$ cat config.mk
export PLATFORM = asap7
export DESIGN_NAME = alu_pipe
export DESIGN_NICKNAME = d
export VERILOG_FILES = /design/src/rtl/alu_pkg.sv /design/src/rtl/alu_core.sv /design/src/rtl/alu_pipe.sv
export SDC_FILE = /design/constraint.sdc
export NUM_CORES = 1
export LEC_CHECK = 0
export ABC_AREA = 1
export BUFFER_PORTS_ARGS = -buffer_cell BUFx4_ASAP7_75t_R
export CORE_MARGIN = 0.5
export CORE_UTILIZATION = 40
export CORNER = WC
export DETAILED_ROUTE_END_ITERATION = 10
export PLACE_DENSITY_LB_ADDON = 0.25
export SLEW_MARGIN = 20
export SYNTH_ARGS = -nofsm -noshare
export SYNTH_HDL_FRONTEND = slang
export SYNTH_HIERARCHICAL = 1
export SYNTH_MINIMUM_KEEP_SIZE = 0
export SYNTH_SLANG_ARGS = --single-unit
$ cat constraint.sdc
# times in ps, capacitances in fF
create_clock -name clk -period 750 [get_ports clk]
set_input_delay 75 -clock clk [delete_from_list [all_inputs] [get_ports clk]]
set_output_delay 75 -clock clk [all_outputs]
set_load 2 [all_outputs]
$ cat src/rtl/alu_pkg.sv
// Shared opcode encoding and flag bundle for the pipelined ALU.
package alu_pkg;

  localparam int OP_W = 3;

  typedef logic [OP_W-1:0] op_t;

  localparam op_t OP_ADD = 3'b000;
  localparam op_t OP_SUB = 3'b001;
  localparam op_t OP_AND = 3'b010;
  localparam op_t OP_OR  = 3'b011;
  localparam op_t OP_XOR = 3'b100;
  localparam op_t OP_NOT = 3'b101;
  localparam op_t OP_SHL = 3'b110;
  localparam op_t OP_SHR = 3'b111;

  typedef struct packed {
    logic zf;
    logic cf;
    logic of;
  } flags_t;

endpackage

$ cat src/rtl/alu_core.sv
// Combinational ALU: op/a/b -> y and {zf,cf,of}.
// Define ALU_SAT_EN to clamp signed-overflowing ADD/SUB results instead of wrapping.
module alu_core
  import alu_pkg::*;
#(
  parameter int WIDTH = 6
) (
  input  op_t              op,
  input  logic [WIDTH-1:0] a,
  input  logic [WIDTH-1:0] b,
  output logic [WIDTH-1:0] y,
  output flags_t           flags
);

  localparam logic [WIDTH-1:0] W_VAL = WIDTH'(WIDTH);

  logic [WIDTH:0]   sum;
  logic [WIDTH:0]   diff;
  logic [WIDTH:0]   shl_ext;
  logic [WIDTH:0]   shr_ext;
  logic             big_shift;
  logic             add_of;
  logic             sub_of;
  logic [WIDTH-1:0] y_i;
  logic             cf_i;
  logic             of_i;

  assign sum  = {1'b0, a} + {1'b0, b};
  assign diff = {1'b0, a} - {1'b0, b};

  // One extra bit beside the operand catches the last bit shifted out.
  assign shl_ext   = {1'b0, a} << b;
  assign shr_ext   = {a, 1'b0} >> b;
  assign big_shift = (b >= W_VAL);

  assign add_of = (a[WIDTH-1] == b[WIDTH-1]) && (sum[WIDTH-1]  != a[WIDTH-1]);
  assign sub_of = (a[WIDTH-1] != b[WIDTH-1]) && (diff[WIDTH-1] != a[WIDTH-1]);

  always_comb begin
    // NOTE: every output gets a default first so no path through the case infers a latch.
    y_i  = '0;
    cf_i = 1'b0;
    of_i = 1'b0;
    case (op)
      OP_ADD: begin y_i = sum[WIDTH-1:0];  cf_i = sum[WIDTH];  of_i = add_of; end
      OP_SUB: begin y_i = diff[WIDTH-1:0]; cf_i = diff[WIDTH]; of_i = sub_of; end
      OP_AND: y_i = a & b;
      OP_OR:  y_i = a | b;
      OP_XOR: y_i = a ^ b;
      OP_NOT: y_i = ~a;
      OP_SHL: if (!big_shift) begin
        y_i  = shl_ext[WIDTH-1:0];
        cf_i = shl_ext[WIDTH];
      end
      OP_SHR: if (!big_shift) begin
        y_i  = shr_ext[WIDTH:1];
        cf_i = shr_ext[0];
      end
    endcase
`ifdef ALU_SAT_EN
    if ((op == OP_ADD || op == OP_SUB) && of_i)
      y_i = a[WIDTH-1] ? {1'b1, {(WIDTH-1){1'b0}}} : {1'b0, {(WIDTH-1){1'b1}}};
`endif
  end

  assign y     = y_i;
  assign flags = '{zf: (y_i == '0), cf: cf_i, of: of_i};

endmodule

$ cat src/rtl/alu_pipe.sv
// Two-stage valid/ready pipelined ALU: stage 1 holds operands, stage 2 holds results.
// Optional ALU_SAT_EN (see alu_core) selects saturating ADD/SUB.
module alu_pipe
  import alu_pkg::*;
#(
  parameter int WIDTH = 6
) (
  input  logic             clk,
  input  logic             rst_n,
  input  logic             in_valid,
  output logic             in_ready,
  input  logic [OP_W-1:0]  in_op,
  input  logic [WIDTH-1:0] in_a,
  input  logic [WIDTH-1:0] in_b,
  output logic             out_valid,
  input  logic             out_ready,
  output logic [WIDTH-1:0] out_y,
  output logic             out_zf,
  output logic             out_cf,
  output logic             out_of
);

  logic             s1_valid;
  op_t              s1_op;
  logic [WIDTH-1:0] s1_a;
  logic [WIDTH-1:0] s1_b;

  logic             s2_valid;
  logic [WIDTH-1:0] s2_y;
  flags_t           s2_flags;

  logic [WIDTH-1:0] core_y;
  flags_t           core_flags;
  logic             s2_adv;

  // No skid buffer: a full pipe accepts only when the consumer drains this cycle.
  assign s2_adv   = !s2_valid || out_ready;
  assign in_ready = !s1_valid || s2_adv;

  // NOTE: datapath registers are reset too so outputs read as zero out of reset.
  always_ff @(posedge clk or negedge rst_n) begin
    if (!rst_n) begin
      // NOTE: sequential state uses non-blocking assignments so every register samples pre-edge values.
      s1_valid <= 1'b0;
      s1_op    <= OP_ADD;
      s1_a     <= '0;
      s1_b     <= '0;
    end else if (in_ready) begin
      s1_valid <= in_valid;
      if (in_valid) begin
        s1_op <= in_op;
        s1_a  <= in_a;
        s1_b  <= in_b;
      end
    end
  end

  alu_core #(.WIDTH(WIDTH)) u_core (
    .op    (s1_op),
    .a     (s1_a),
    .b     (s1_b),
    .y     (core_y),
    .flags (core_flags)
  );

  always_ff @(posedge clk or negedge rst_n) begin
    if (!rst_n) begin
      s2_valid <= 1'b0;
      s2_y     <= '0;
      s2_flags <= '0;
    end else if (s2_adv) begin
      s2_valid <= s1_valid;
      if (s1_valid) begin
        s2_y     <= core_y;
        s2_flags <= core_flags;
      end
    end
  end

  assign out_valid = s2_valid;
  assign out_y     = s2_y;
  assign out_zf    = s2_flags.zf;
  assign out_cf    = s2_flags.cf;
  assign out_of    = s2_flags.of;

endmodule

$ cat asap7_excerpts/config.mk
# Some lines of asap7/config.mk
# A value set with ?= is a default, which the design's own settings replace.
export DONT_USE_CELLS          = *x1p*_ASAP7* *xp*_ASAP7*
export DONT_USE_CELLS          += SDF* ICG*
export PLACE_DENSITY ?= 0.60
export MIN_ROUTING_LAYER       ?= M2
export MIN_CLK_ROUTING_LAYER   ?= M4
export MAX_ROUTING_LAYER       ?= M7
$ cat asap7_excerpts/tech.lef
# Some lines of asap7/lef/asap7_tech_1x_201209.lef
LAYER M1
  TYPE ROUTING ;
  DIRECTION VERTICAL ;
  PITCH 0.036 ;
  WIDTH 0.018 ;
END M1
LAYER M2
  TYPE ROUTING ;
  DIRECTION HORIZONTAL ;
  WIDTH 0.018 ;
  PITCH 0.045 0.036 ;
END M2
LAYER M3
  TYPE ROUTING ;
  DIRECTION VERTICAL ;
  PITCH 0.036 ;
  WIDTH 0.018 ;
END M3
LAYER M4
  TYPE ROUTING ;
  DIRECTION HORIZONTAL ;
  PITCH 0.048 ;
  WIDTH 0.024 ;
END M4
LAYER M5
  TYPE ROUTING ;
  DIRECTION VERTICAL ;
  PITCH 0.048 ;
  WIDTH 0.024 ;
END M5
LAYER M6
  TYPE ROUTING ;
  DIRECTION HORIZONTAL ;
  PITCH 0.064 ;
  WIDTH 0.032 ;
END M6
LAYER M7
  TYPE ROUTING ;
  DIRECTION VERTICAL ;
  PITCH 0.064 ;
  WIDTH 0.032 ;
  TYPE ROUTING ;
  DIRECTION VERTICAL ;
END M7
# Some lines of asap7/lef/asap7sc7p5t_28_R_1x_220121a.lef
SITE asap7sc7p5t
  CLASS CORE ;
  SIZE 0.054 BY 0.270 ;
END asap7sc7p5t
$ cat asap7_excerpts/setRC.tcl
# Some lines of asap7/setRC.tcl
# kohm/um and fF/um, for estimates until the routed wires are extracted.
set_layer_rc -layer M2 -resistance 4.62311E-02 -capacitance 1.84542E-01
set_layer_rc -layer M3 -resistance 3.63251E-02 -capacitance 1.53955E-01
set_layer_rc -layer M4 -resistance 2.03083E-02 -capacitance 1.89434E-01
set_layer_rc -layer M5 -resistance 1.93005E-02 -capacitance 1.71593E-01
set_layer_rc -layer M6 -resistance 1.18619E-02 -capacitance 1.76146E-01
set_layer_rc -layer M7 -resistance 1.25311E-02 -capacitance 1.47030E-01
set_wire_rc -signal -resistance 3.23151E-02 -capacitance 1.73323E-01
set_wire_rc -clock -resistance 5.13971E-02 -capacitance 1.44549E-01
$ cat asap7_excerpts/cells.lib
/* Excerpt of the cell library that the flow read, with its values unchanged. Cells: for some kinds
   of gate, the type with the most total area after synthesis of run 1. It also covers part of the
   worst setup path after synthesis of run 1. Delay tables are given for some arcs of that path. All
   files have the units and conditions of the first. Other cells, attributes and tables are omitted.
   */
/* asap7/lib/NLDM/asap7sc7p5t_AO_RVT_SS_nldm_211120.lib.gz */
library (asap7sc7p5t_AO_RVT_SS_nldm_211120) {
  delay_model : table_lookup;
  capacitive_load_unit (1,ff);
  leakage_power_unit : "1pW";
  time_unit : "1ps";
  voltage_unit : "1V";
  nom_temperature : 100;
  nom_voltage : 0.63;
  operating_conditions (PVT_0P63V_100C) {
    process : 1;
    temperature : 100;
    voltage : 0.63;
  }
  lu_table_template (delay_template_7x7_x1) {
    variable_1 : input_net_transition;
    variable_2 : total_output_net_capacitance;
  }
  cell (AO21x1_ASAP7_75t_R) {
    area : 0.08748;
    pin (Y) {
      direction : output;
      function : "(A1 * A2) + (B)";
      timing () {
        related_pin : "A1";
        timing_sense : positive_unate;
        timing_type : combinational;
        cell_rise (delay_template_7x7_x1) {
          index_1 ("5, 10, 20, 40, 80, 160, 320");
          index_2 ("0.72, 1.44, 2.88, 5.76, 11.52, 23.04, 46.08");
          values ( \
            "24.5304, 29.7503, 39.3674, 57.954, 94.8345, 168.413, 315.498", \
            "25.7857, 31.0087, 40.6244, 59.2217, 96.1066, 169.678, 316.783", \
            "28.2136, 33.4025, 43.0214, 61.6233, 98.5143, 172.119, 319.191", \
            "32.5675, 37.8214, 47.4855, 66.1337, 103.036, 176.653, 323.738", \
            "39.0299, 44.3527, 54.1674, 73.0159, 109.924, 183.499, 330.598", \
            "48.1095, 53.6806, 63.6344, 82.4647, 119.665, 193.247, 340.393", \
            "60.5537, 66.573, 76.9538, 95.9927, 133.193, 206.819, 354.409" \
          );
        }
      }
    }
    pin (A1) {
      direction : input;
      capacitance : 0.514506;
      rise_capacitance : 0.514506;
      fall_capacitance : 0.50706;
    }
    pin (A2) {
      direction : input;
      capacitance : 0.528252;
      rise_capacitance : 0.528014;
      fall_capacitance : 0.528252;
    }
    pin (B) {
      direction : input;
      capacitance : 0.529141;
      rise_capacitance : 0.525341;
      fall_capacitance : 0.529141;
    }
  }
}
/* asap7/lib/NLDM/asap7sc7p5t_OA_RVT_SS_nldm_211120.lib.gz */
library (asap7sc7p5t_OA_RVT_SS_nldm_211120) {
  cell (OAI21x1_ASAP7_75t_R) {
    area : 0.11664;
    leakage_power () {
      value : 1909.21;
    }
    pin (Y) {
      direction : output;
      function : "(!A1 * !A2) + (!B)";
    }
    pin (A1) {
      direction : input;
      capacitance : 1.02824;
      rise_capacitance : 1.02824;
      fall_capacitance : 1.01848;
    }
    pin (A2) {
      direction : input;
      capacitance : 0.874367;
      rise_capacitance : 0.874367;
      fall_capacitance : 0.872499;
    }
    pin (B) {
      direction : input;
      capacitance : 1.16756;
      rise_capacitance : 1.16664;
      fall_capacitance : 1.16756;
    }
  }
}
/* asap7/lib/NLDM/asap7sc7p5t_SEQ_RVT_SS_nldm_220123.lib */
library (asap7sc7p5t_SEQ_RVT_SS_nldm_220123) {
  cell (DFFASRHQNx1_ASAP7_75t_R) {
    area : 0.37908;
    leakage_power () {
      value : 4004.39;
    }
    pin (QN) {
      direction : output;
      function : "IQN";
    }
    pin (CLK) {
      direction : input;
      capacitance : 0.433982;
      rise_capacitance : 0.433982;
      fall_capacitance : 0.433396;
    }
    pin (D) {
      direction : input;
      capacitance : 0.527811;
      rise_capacitance : 0.527811;
      fall_capacitance : 0.521693;
    }
    pin (RESETN) {
      direction : input;
      capacitance : 0.704025;
      rise_capacitance : 0.704025;
      fall_capacitance : 0.701066;
    }
    pin (SETN) {
      direction : input;
      capacitance : 1.02641;
      rise_capacitance : 1.02641;
      fall_capacitance : 1.0259;
    }
    ff (IQN,IQNN) {
      clear : "!SETN";
      clocked_on : "CLK";
      next_state : "!D";
      preset : "!RESETN";
    }
  }
}
/* asap7/lib/NLDM/asap7sc7p5t_SIMPLE_RVT_SS_nldm_211120.lib.gz */
library (asap7sc7p5t_SIMPLE_RVT_SS_nldm_211120) {
  lu_table_template (delay_template_7x7_x1) {
    variable_1 : input_net_transition;
    variable_2 : total_output_net_capacitance;
  }
  cell (NAND2x1_ASAP7_75t_R) {
    area : 0.08748;
    leakage_power () {
      value : 1019.9;
    }
    pin (Y) {
      direction : output;
      function : "(!A) + (!B)";
      timing () {
        related_pin : "B";
        timing_sense : negative_unate;
        timing_type : combinational;
        cell_rise (delay_template_7x7_x1) {
          index_1 ("5, 10, 20, 40, 80, 160, 320");
          index_2 ("0.72, 1.44, 2.88, 5.76, 11.52, 23.04, 46.08");
          values ( \
            "12.3744, 17.2705, 26.6898, 45.2205, 82.0822, 155.694, 302.851", \
            "13.9611, 18.9133, 28.3629, 46.9443, 83.8282, 157.491, 304.64", \
            "17.548, 22.3197, 31.8669, 50.5575, 87.4359, 161.049, 308.168", \
            "23.1055, 29.3877, 39.2225, 57.8283, 94.6082, 168.332, 315.63", \
            "30.7731, 39.3122, 52.6255, 72.7843, 109.539, 182.741, 330.503", \
            "41.2719, 53.0757, 71.5333, 99.1841, 140.36, 213.306, 360.3", \
            "56.4957, 71.9807, 96.7436, 134.789, 192.036, 275.345, 422.132" \
          );
        }
      }
    }
    pin (A) {
      direction : input;
      capacitance : 0.924899;
      rise_capacitance : 0.924899;
      fall_capacitance : 0.89242;
    }
    pin (B) {
      direction : input;
      capacitance : 0.924444;
      rise_capacitance : 0.924352;
      fall_capacitance : 0.924444;
    }
  }
  cell (NOR2x1_ASAP7_75t_R) {
    area : 0.08748;
    pin (Y) {
      direction : output;
      function : "(!A * !B)";
      timing () {
        related_pin : "B";
        timing_sense : negative_unate;
        timing_type : combinational;
        cell_rise (delay_template_7x7_x1) {
          index_1 ("5, 10, 20, 40, 80, 160, 320");
          index_2 ("0.72, 1.44, 2.88, 5.76, 11.52, 23.04, 46.08");
          values ( \
            "12.1889, 16.9342, 26.1668, 44.5129, 81.1016, 154.208, 300.317", \
            "13.4956, 18.2622, 27.5688, 45.9378, 82.7083, 155.675, 301.895", \
            "16.5138, 21.2471, 30.6211, 48.9933, 85.4895, 158.619, 304.702", \
            "20.4932, 26.8619, 36.9603, 55.316, 91.9271, 164.929, 310.919", \
            "25.4163, 33.7926, 47.462, 68.3238, 104.858, 177.894, 323.032", \
            "30.898, 42.3245, 60.5409, 88.2329, 130.883, 203.894, 349.498", \
            "36.5327, 51.5052, 75.9461, 112.316, 169.817, 256.109, 400.973" \
          );
        }
      }
    }
    pin (A) {
      direction : input;
      capacitance : 0.940205;
      rise_capacitance : 0.913092;
      fall_capacitance : 0.940205;
    }
    pin (B) {
      direction : input;
      capacitance : 0.955654;
      rise_capacitance : 0.955654;
      fall_capacitance : 0.953931;
    }
  }
}
# Use of the excerpt's cells after synthesis of run 1
# synth_cell_usage
lib_cell,n,area_um2
DFFASRHQNx1,26,9.856
OAI21x1,49,5.715
NAND2x1,61,5.336
NOR2x1,37,3.237
AO21x1,13,1.137
types not in the excerpt (30),198,19.304
all cells,384,44.586

# Worst setup path after synthesis of run 1, arc by arc
# No wires, ideal clock.
# synth_path_start
path_kind,register -> register
launch_clk_at_ps,0.0
# synth_path_arcs
lib_cell,pins,edge_in_out,in_slew_ps,fanout,output_load_fF,cell_delay_ps,out_arrival_ps
DFFASRHQNx1,CLK->QN,rise->fall,0.0,1,0.58,76.7,76.7
INVx1,A->Y,fall->rise,33.1,8,7.10,61.2,137.9
INVx1,A->Y,rise->fall,104.9,5,4.10,57.3,195.2
NAND2x1,B->Y,fall->rise,63.5,3,2.05,40.3,235.5
AO21x1,A1->Y,rise->rise,49.6,1,0.51,32.6,268.1
AO21x1,A1->Y,rise->rise,15.5,1,1.39,32.0,300.0
FAx1,CI->CON,rise->fall,26.9,1,1.40,33.4,333.4
FAx1,CI->CON,fall->rise,62.1,4,3.12,76.3,409.7
AOI21x1,B->Y,rise->fall,122.1,2,1.55,39.2,448.8
AND2x2,B->Y,fall->fall,43.2,1,0.87,40.0,488.8
OAI21x1,A2->Y,fall->rise,13.8,1,1.17,20.3,509.1
NAND3x1,B->Y,rise->fall,31.7,1,0.95,19.3,528.4
NOR2x1,B->Y,fall->rise,23.6,1,0.92,18.7,547.0
NAND2x1,A->Y,rise->fall,23.9,1,0.95,16.5,563.6
NOR2x1,B->Y,fall->rise,17.7,2,1.50,21.0,584.5
NAND2x1,B->Y,rise->fall,29.3,1,0.94,16.8,601.4
NOR2x1,A->Y,fall->rise,18.3,1,0.58,17.0,618.4
INVx1,A->Y,rise->fall,17.3,1,1.02,14.0,632.4
OAI21x1,A1->Y,fall->rise,14.8,1,0.53,16.7,649.1
# synth_path_end
arrival_ps,649.1
required_time_ps,712.9
path_slack_ps,63.8

==> metrics.cfg, run 1 <==
[cts]
h-tree-depth=1
cts_buffers=3
post-cts-setup-buffers=0
cts_tree=done
clk_latency_ps=77
clockRootBuffer=BUFx2
cts_sinks=26
cts_buffer_depth=2
clk_pin_slew_ps=70

[placed_design]
dp.final_hpwl_um=662.4
placed_cell_area_um2=49.81
place_congestion=0.5942
dp_cells=505
pre_cts_slack_ps=61.75
io_buffers=29

[layout]
instances_no_fill=509
n_antenna_cell=0
fin_area_um2=50.10
nets=459
drive_gt1_share_pct=20.32
layout_commonest_cell=INVx1
layout_common_cells=INVx1 (66), NAND2x1 (61), OAI21x1 (49)
syn2layout_area_growth_pct=12.36
utilization_pct=46.61
fill_cells=608

[power_and_ir_drop]
p_leak_nw=448.5
p_per_area_nw_per_um2=3001
swShare_pct=48.90
clkPwrFrac_pct=8.5
seqPwrFrac_pct=24.6
power.switching_uw=73.52
peakVddDrop_mv=1.231
combPwrFrac_pct=66.9
power.internal_uw=76.38
power_uw=150.3

[sta]
report.final.slew_viol_count=0
timing.setup.tns_ps=0
hold_slack_ps=23.77
fmax_mhz=1435
finalCritPeriodShare_pct=92.91
grt_setup_unrepaired=no
tightest_slew_ps=209.0
hold_viol=0
setup_viol=0
fin_ws_ps=53.21
min_period_ps=696.8
finClkSkew_ps=8.717
relSlewSlack_pct=34.67

[synth]
yosys.area.top_type=DFFASRHQNx1
yosysTopAreaCellShare_pct=22.11
synth_area_per_cell_um2=0.1161
synthesis.area_um2=44.59
ys_warn_count=33
synthTopCellsByArea=DFFASRHQNx1 (22%), OAI21x1 (13%), NAND2x1 (12%)
synth_cell_types=35
synth_flop_cell=DFFASRHQNx1
yosysSeqAreaShare_pct=22.11
ys_ff_latch=26
netlist_instances=384
async_flop_share_pct=100.0

[drt]
final_antenna_net_count=0
drcViolationCount=0
routedWlPerCell_um=1.487
vias=3038
firstDrtPassIters=2
viasPerCell=5.969
drt_wl_total_um=757
drt-initial-drc-count=43

[setup_path]
required_ps=795
crit_path_max_fanout=6
crit_path_cell_trace=INVx1 -> INVx1 -> NAND2x1 -> AO21x1 -> AO21x1 -> FAx1 -> FAx1 -> AOI21x1 -> AND2x2 -> OAI21x1 -> NAND3x1 -> NOR2x1 -> NAND2x1 -> NOR2x1 -> NAND2x1 -> NOR2x1 -> INVx1 -> OAI21x1
timing.rr.start=s1_a[1]
reg2reg_slack_ps=53
r2r.worst_path.cells=18
path_class=register to register
cp_slowest_cell=DFFASRHQNx1
cpPeakStageDelay_ps=100
cp.arrival_ps=742
end_kind=register
start_kind=register
rr_endpoint=out_zf

[global_routing]
grt_max_degree=27
grtUsageTotal_pct=7.389
gr-total-overflow=0
grt_pass1_wl_um=1307
grt_pass1_vias=2864

[floorplanning]
start_util_pct=41.48
die_y_um=11.56
dieArea_um2=133.6
io_pins=30
num_rows=38
die_x_um=11.56
core_area_um2=107.5

[min_path]
hp-class=primary input to async pin

[run_status]
status=finished clean

[flow_run]
drv_cap=0

-- sequential cells by signal, summed over array words and instances, names as in the netlist --
signal     cells
out_zf         1
out_y          6
s1_valid       1
out_of         1
out_valid      1
s1_a           6
s1_b           6
out_cf         1
s1_op          3
-- per-layer routing --
metal	vias to the layer above	wire, um	GRT usage, %
M1	1259	-	-
M7	-	0	0
M6	0	0	0
M5	0	4	0.7688
M3	101	407	16.30
M4	11	45	1.310
M2	1667	298	17.21
-- how the worst max path moves through the flow --
stage	from	endpoint	cells past startpoint	slack (ps)
6_report	s1_a[1]	out_zf	18	53
5_1_grt	s1_a[1]	out_zf	18	14
4_1_cts	s1_a[1]	out_zf	18	49
3_5_place_dp	s1_a[1]	out_zf	18	62
3_3_place_gp	s1_a[1]	out_zf	18	76
2_1_floorplan	s1_b[1]	out_zf	18	64
-- timing repair --
item,in CTS,in global routing
hold buffers,0,1
endpoints found under the hold margin,0,26
gates resized for setup,0,0
-- cell type report --
class | instances | area, um2 | area share (%)
clock buffer | 3 | 0.2187 | 0.4366
inverter | 72 | 3.266 | 6.519
multi-input combinational | 266 | 29.55 | 58.99
sequential | 26 | 9.856 | 19.67
tap | 76 | 2.216 | 4.424
tie | 26 | 1.137 | 2.270
timing repair buffer | 40 | 3.849 | 7.683
-- synthesized netlist by cell type (4+ instances only) --
| cell type | instances |
|---|---|
| AND2x2 | 19 |
| AND3x1 | 7 |
| AO21x1 | 13 |
| AOI21x1 | 19 |
| BUFx2 | 8 |
| BUFx3 | 7 |
| DFFASRHQNx1 | 26 |
| FAx1 | 5 |
| INVx1 | 66 |
| INVx2 | 4 |
| NAND2x1 | 61 |
| NAND2x2 | 8 |
| NAND3x1 | 25 |
| NOR2x1 | 37 |
| OAI21x1 | 49 |
-- power groups by stage --
| stage | Sequential, mW | Clock, mW | Combinational, mW |
|---|---|---|---|
| floorplan | 0.0374 | 0 | 0.0869 |
| global placement | 0.0378 | 0 | 0.100 |
| detailed placement | 0.0379 | 0 | 0.101 |
| CTS | 0.0370 | 0.0131 | 0.101 |
| global route | 0.0374 | 0.0142 | 0.106 |
| finish | 0.0370 | 0.0128 | 0.101 |
-- cells by family after synthesis --
group | share of synthesized area (%)
AND/OR/NAND/NOR | 39.08
buffers and inverters | 11.51
AO/OA/AOI/OAI | 23.19
flip-flops | 22.11
adder cells (fa/ha/maj) | 2.583
XOR/XNOR | 1.439
other | 0.09810
-- critical path: cells and delay by family (launching register included) --
kind,cells,cell delay (ps)
buffers and inverters,3,103
AND/OR/NAND/NOR,8,191
flip-flops,1,100
AO/OA/AOI/OAI,5,148
adder cells (fa/ha/maj),2,122
Power figures use the tool's default switching activity.
==> run 2, diff against run 1 <==
==> constraint.sdc (replaced) <==
# times in ps, capacitances in fF
create_clock -name clk -period 590 [get_ports clk]
set_input_delay 0 -clock clk [delete_from_list [all_inputs] [get_ports clk]]
set_output_delay 0 -clock clk [all_outputs]
set_load 2 [all_outputs]
==> metrics.cfg, run 2 (synthesized netlist as in run 1, its figures left out) <==
[run_status]
status=complete, but fails checks
violations=negative setup slack

[drt]
routedWlPerCell_um=1.467
vias=3440
drcViolationCount=0
drt-initial-drc-count=41
firstDrtPassIters=4
viasPerCell=5.743
final_antenna_net_count=0
drt_wl_total_um=879

[placed_design]
pre_cts_slack_ps=-7.759
dp.final_hpwl_um=722.6
io_buffers=29
place_congestion=0.5524
dp_cells=530

[power_and_ir_drop]
seqPwrFrac_pct=22.2
p_leak_nw=551.7
swShare_pct=48.00
combPwrFrac_pct=68.6
p_per_area_nw_per_um2=3688
peakVddDrop_mv=1.525
clkPwrFrac_pct=9.2
power.internal_uw=108.9
power.switching_uw=101.0

[cts]
clockRootBuffer=BUFx2
clk_latency_ps=81
cts_buffers=3
cts_tree=done
h-tree-depth=1
cts_buffer_depth=2
cts_sinks=26
clk_pin_slew_ps=81

[floorplanning]
die_x_um=11.56
start_util_pct=41.48
io_pins=30
dieArea_um2=133.6
core_area_um2=107.5
num_rows=38
die_y_um=11.56

[layout]
fill_cells=608
drive_gt1_share_pct=35.37
instances_no_fill=599
layout_common_cells=BUFx2 (99), INVx1 (60), NAND2x1 (60)
n_antenna_cell=0
syn2layout_area_growth_pct=27.96
layout_commonest_cell=BUFx2
nets=548

[setup_path]
crit_path_max_fanout=4
end_kind=register
cp.arrival_ps=658
rr_endpoint=out_zf
cpPeakStageDelay_ps=116
reg2reg_slack_ps=-7
crit_path_cell_trace=INVx3 -> INVx3 -> NAND2x2 -> AO21x1 -> AO21x1 -> FAx1 -> FAx1 -> NAND2x1 -> NAND3x1 -> NOR2x1 -> OAI21x1 -> AOI21x1 -> NAND2x1 -> NOR2x1 -> INVx1 -> OAI21x1
timing.rr.start=s1_b[1]
worstSetupEndpoint=out_zf
setup.worst_path.start=s1_b[1]
required_ps=651
path_class=register to register
start_kind=register
cp_slowest_cell=DFFASRHQNx1
r2r.worst_path.cells=16

[sta]
hold_viol=0
grt_setup_unrepaired=yes
hold_slack_ps=7.266
tightest_slew_ps=181.1
relSlewSlack_pct=43.40
fin_ws_ps=-7.163
fmax_mhz=1675
timing.setup.tns_ps=-12.86
finClkSkew_ps=7.547
setup_viol=2
report.final.slew_viol_count=0
min_period_ps=597.2
finalCritPeriodShare_pct=101.2

[global_routing]
grt_max_degree=27
grt_pass1_wl_um=1488
gr-total-overflow=0
grt_pass1_vias=3388
grtUsageTotal_pct=8.389
busiest_layer=M3
use_m4_pct=1.190
grtUsagem2_pct=18.47
m3_usage_pct=19.44

[flow_run]
drv_cap=0

[min_path]
hp-class=primary input to register

[run 2: cell count changes in the layout (fill, tap and decap cells not counted), moves of 2 or more]
| cell | change |
|---|---|
| BUFx2 | +87 |
| AND2x2 | -2 |
| INVx1 | -6 |
| AND2x4 | +2 |
| INVx3 | +4 |
| INVx2 | +3 |
[run 2: layout make-up]
cell class | instances | area [um2] | area share [%]
Tap cell | 76 | 2.216 | 3.884
Clock buffer | 3 | 0.2187 | 0.3833
Sequential cell | 26 | 9.856 | 17.28
Clock inverter | 1 | 0.07290 | 0.1278
Inverter | 72 | 3.397 | 5.955
Tie cell | 26 | 1.137 | 1.993
Timing Repair Buffer | 129 | 10.42 | 18.27
Multi-Input combinational cell | 266 | 29.73 | 52.11
[run 2: timing repair]
action | CTS | global route
pin swaps | 5 | 4
gates cloned | 0 | 0
setup buffers | 1 | 4
endpoints found under the setup margin | 2 | 4
resized for setup | 0 | 1
endpoints found under the hold margin | 43 | 0
hold buffers | 60 | 0
[run 2: power groups by stage]
stage	Combinational, mW	Sequential, mW	Clock [mW]
2_1_floorplan	0.112	0.0477	0
3_3_place_gp	0.136	0.0478	0
3_5_place_dp	0.137	0.0480	0
4_1_cts	0.144	0.0469	0.0197
5_1_grt	0.152	0.0473	0.0207
6_report	0.144	0.0468	0.0193
[run 2: how the worst min path moves through the flow]
stage              from       end  slack, ps  cells past startpoint
5_1_grt        in_valid   s1_a[4]          9                      5
4_1_cts        in_valid   s1_a[4]          6                      5
2_1_floorplan     rst_n    out_cf        -28                      0
3_5_place_dp      rst_n  s1_op[2]         26                      1
3_3_place_gp      rst_n  s1_op[2]         26                      1
6_report       in_valid   s1_a[1]          7                      5
[run 2: stage by stage]
stage	utilization [%]	area, um2	total power [mW]
global placement	48.13	51.73	0.1835
detailed placement	48.35	51.96	0.1851
floorplan	-	46.03	0.1593
CTS	52.75	56.70	0.2102
finish	53.08	57.05	0.2104
global route	53.08	57.05	0.2199
[run 2: critical path, delay by kind of cell, from the launching register on]
family                   cells  cell delay (ps)
AO/OA/AOI/OAI                5              130
adder cells (fa/ha/maj)      2              140
AND/OR/NAND/NOR              6              132
flip-flops                   1              116
buffers and inverters        3               57
[run 2: per-layer routing]
layer	routed length, um	up-vias
M6	0	0
M5	9	0
M2	327	1852
M4	45	17
M3	496	132
M7	0	-
M1	-	1439
==> run 3, diff against run 2 <==
Settings changed: CORE_UTILIZATION 40 to 35, TNS_END_PERCENT set to 1.
==> metrics.cfg, run 3 (synthesized netlist as in run 1, its figures left out) <==
[run_status]
status=complete, but fails checks
violations=negative setup slack

[floorplanning]
die_x_um=12.29
dieArea_um2=150.9
core_area_um2=124.3
die_y_um=12.29
io_pins=30
num_rows=41
start_util_pct=35.86

[min_path]
holdCritStartpoint=in_op[2]
hold_depth=5
min_to=s1_op[2]
hp-class=primary input to register

[layout]
nets=525
layout_commonest_cell=BUFx2
layout_common_cells=BUFx2 (73), INVx1 (60), NAND2x1 (60)
n_antenna_cell=0
drive_gt1_share_pct=32.26
fin_area_um2=55.48
seq_area_um2=9.856
fill_cells=655
syn2layout_area_growth_pct=24.43
multi_input_area_um2=29.67

[drt]
wl_m3_um=433
vias=3344
drt-initial-drc-count=31
drt_wl_total_um=828
routedWlPerCell_um=1.425
dr_wl_m4_um=37
drcViolationCount=0
m2_length_um=352
firstDrtPassIters=3
final_antenna_net_count=0
viasPerCell=5.756

[global_routing]
use_m4_pct=1.518
grt_pass1_wl_um=1396
m3_usage_pct=15.42
gr-total-overflow=0
grtUsagem2_pct=16.74
grtUsageTotal_pct=7.095
grt_max_degree=27
busiest_layer=M2
grt_pass1_vias=3132

[cts]
clk_latency_ps=80
clockRootBuffer=BUFx4
cts_resized=0
cts_buffer_depth=2
cts_buffers=3
h-tree-depth=1
cts_sinks=26
clk_pin_slew_ps=42
cts_tree=done

[sta]
setup_viol=2
grt_setup_unrepaired=yes
hold_viol=0
tightest_slew_ps=179.7
relSlewSlack_pct=43.85
min_period_ps=598.7
finClkSkew_ps=5.551
fin_ws_ps=-8.665
report.final.slew_viol_count=0
finalCritPeriodShare_pct=101.5
fmax_mhz=1670
hold_slack_ps=8.570

[power_and_ir_drop]
peakVddDrop_mv=1.971
power_uw=206.5
p_per_area_nw_per_um2=3722
p_leak_nw=525.9

[flow_run]
drv_cap=0

[setup_path]
r2r.worst_path.cells=16
rr_endpoint=out_zf
cp.arrival_ps=646
required_ps=637
start_kind=register
path_class=register to register
crit_path_max_fanout=4
end_kind=register
timing.rr.start=s1_a[1]
reg2reg_slack_ps=-9

[placed_design]
place_congestion=0.5702
placed_cell_area_um2=52.04
dp.final_hpwl_um=696.5
io_buffers=29

-- run 3: cell count changes in the layout (fill, tap and decap cells not counted) --
cell and delta:
BUFx2 -26, BUFx4 +3, BUFx6f -1, AND2x4 -1, BUFx5 +1, AND2x2 +1
INVx3 -1
-- run 3: metrics by stage --
stage          setup TNS, ps  util (%)  std cells  worst slack, ps
6_report              -13.48     44.62        581           -8.665
3_5_place_dp          -16.01     41.85        535           -9.512
5_1_grt               -100.6     44.62        581           -45.18
2_1_floorplan         -67.85         -        409           -38.60
3_3_place_gp               0     41.66        533           0.2339
4_1_cts               -20.82     44.62        581           -10.71
-- run 3: worst max-delay path by stage --
stage | startpoint | to | slack, ps | cells past startpoint
3_3_place_gp | s1_a[1] | out_zf | 0.2 | 18
5_1_grt | s1_a[1] | out_zf | -45 | 18
2_1_floorplan | s1_b[0] | out_zf | -39 | 18
4_1_cts | s1_a[1] | out_zf | -11 | 18
3_5_place_dp | s1_a[1] | out_zf | -10 | 18
6_report | s1_a[1] | out_zf | -9 | 16
-- run 3: layer usage --
| metal | part of all wire, % | vias up |
|---|---|---|
| M1 | - | 1391 |
| M2 | 43 | 1838 |
| M3 | 52 | 103 |
| M4 | 4.5 | 12 |
| M5 | 0.60 | 0 |
| M6 | 0 | 0 |
| M7 | 0 | - |
-- run 3: cell type report --
| class | instances | share of cell area (%) |
|---|---|---|
| Clock buffer | 3 | 0.5519 |
| Inverter | 72 | 6.124 |
| Timing Repair Buffer | 106 | 15.72 |
| Sequential cell | 26 | 17.77 |
| Tap cell | 82 | 4.310 |
| Multi-Input combinational cell | 266 | 53.48 |
| Tie cell | 26 | 2.050 |
-- run 3: repair_timing --
item,in CTS,in global routing
endpoints found under the setup margin,2,4
hold buffers,43,0
pin swaps,2,2
endpoints found under the hold margin,43,0
cloned,0,0
setup buffers,0,0
-- run 3: where the power goes --
part	switching, mW	internal [mW]	total [mW]
Combinational	0.0825	0.0575	0.140
Clock	0.0120	0.00726	0.0192
Sequential	0.00248	0.0442	0.0467
-- run 3: worst max-delay path, cell delays in order, from the launching register on --
cell and delay (ps):
DFFASRHQNx1 99, INVx2 28, INVx3 17, NAND2x2 18
AO21x1 30, AO21x1 33, FAx1 39, FAx1 106
NAND2x1 36, NAND3x1 21, NOR2x1 21, OAI21x1 21
AOI21x1 28, NAND2x1 19, NOR2x1 16, INVx1 14
OAI21x1 17
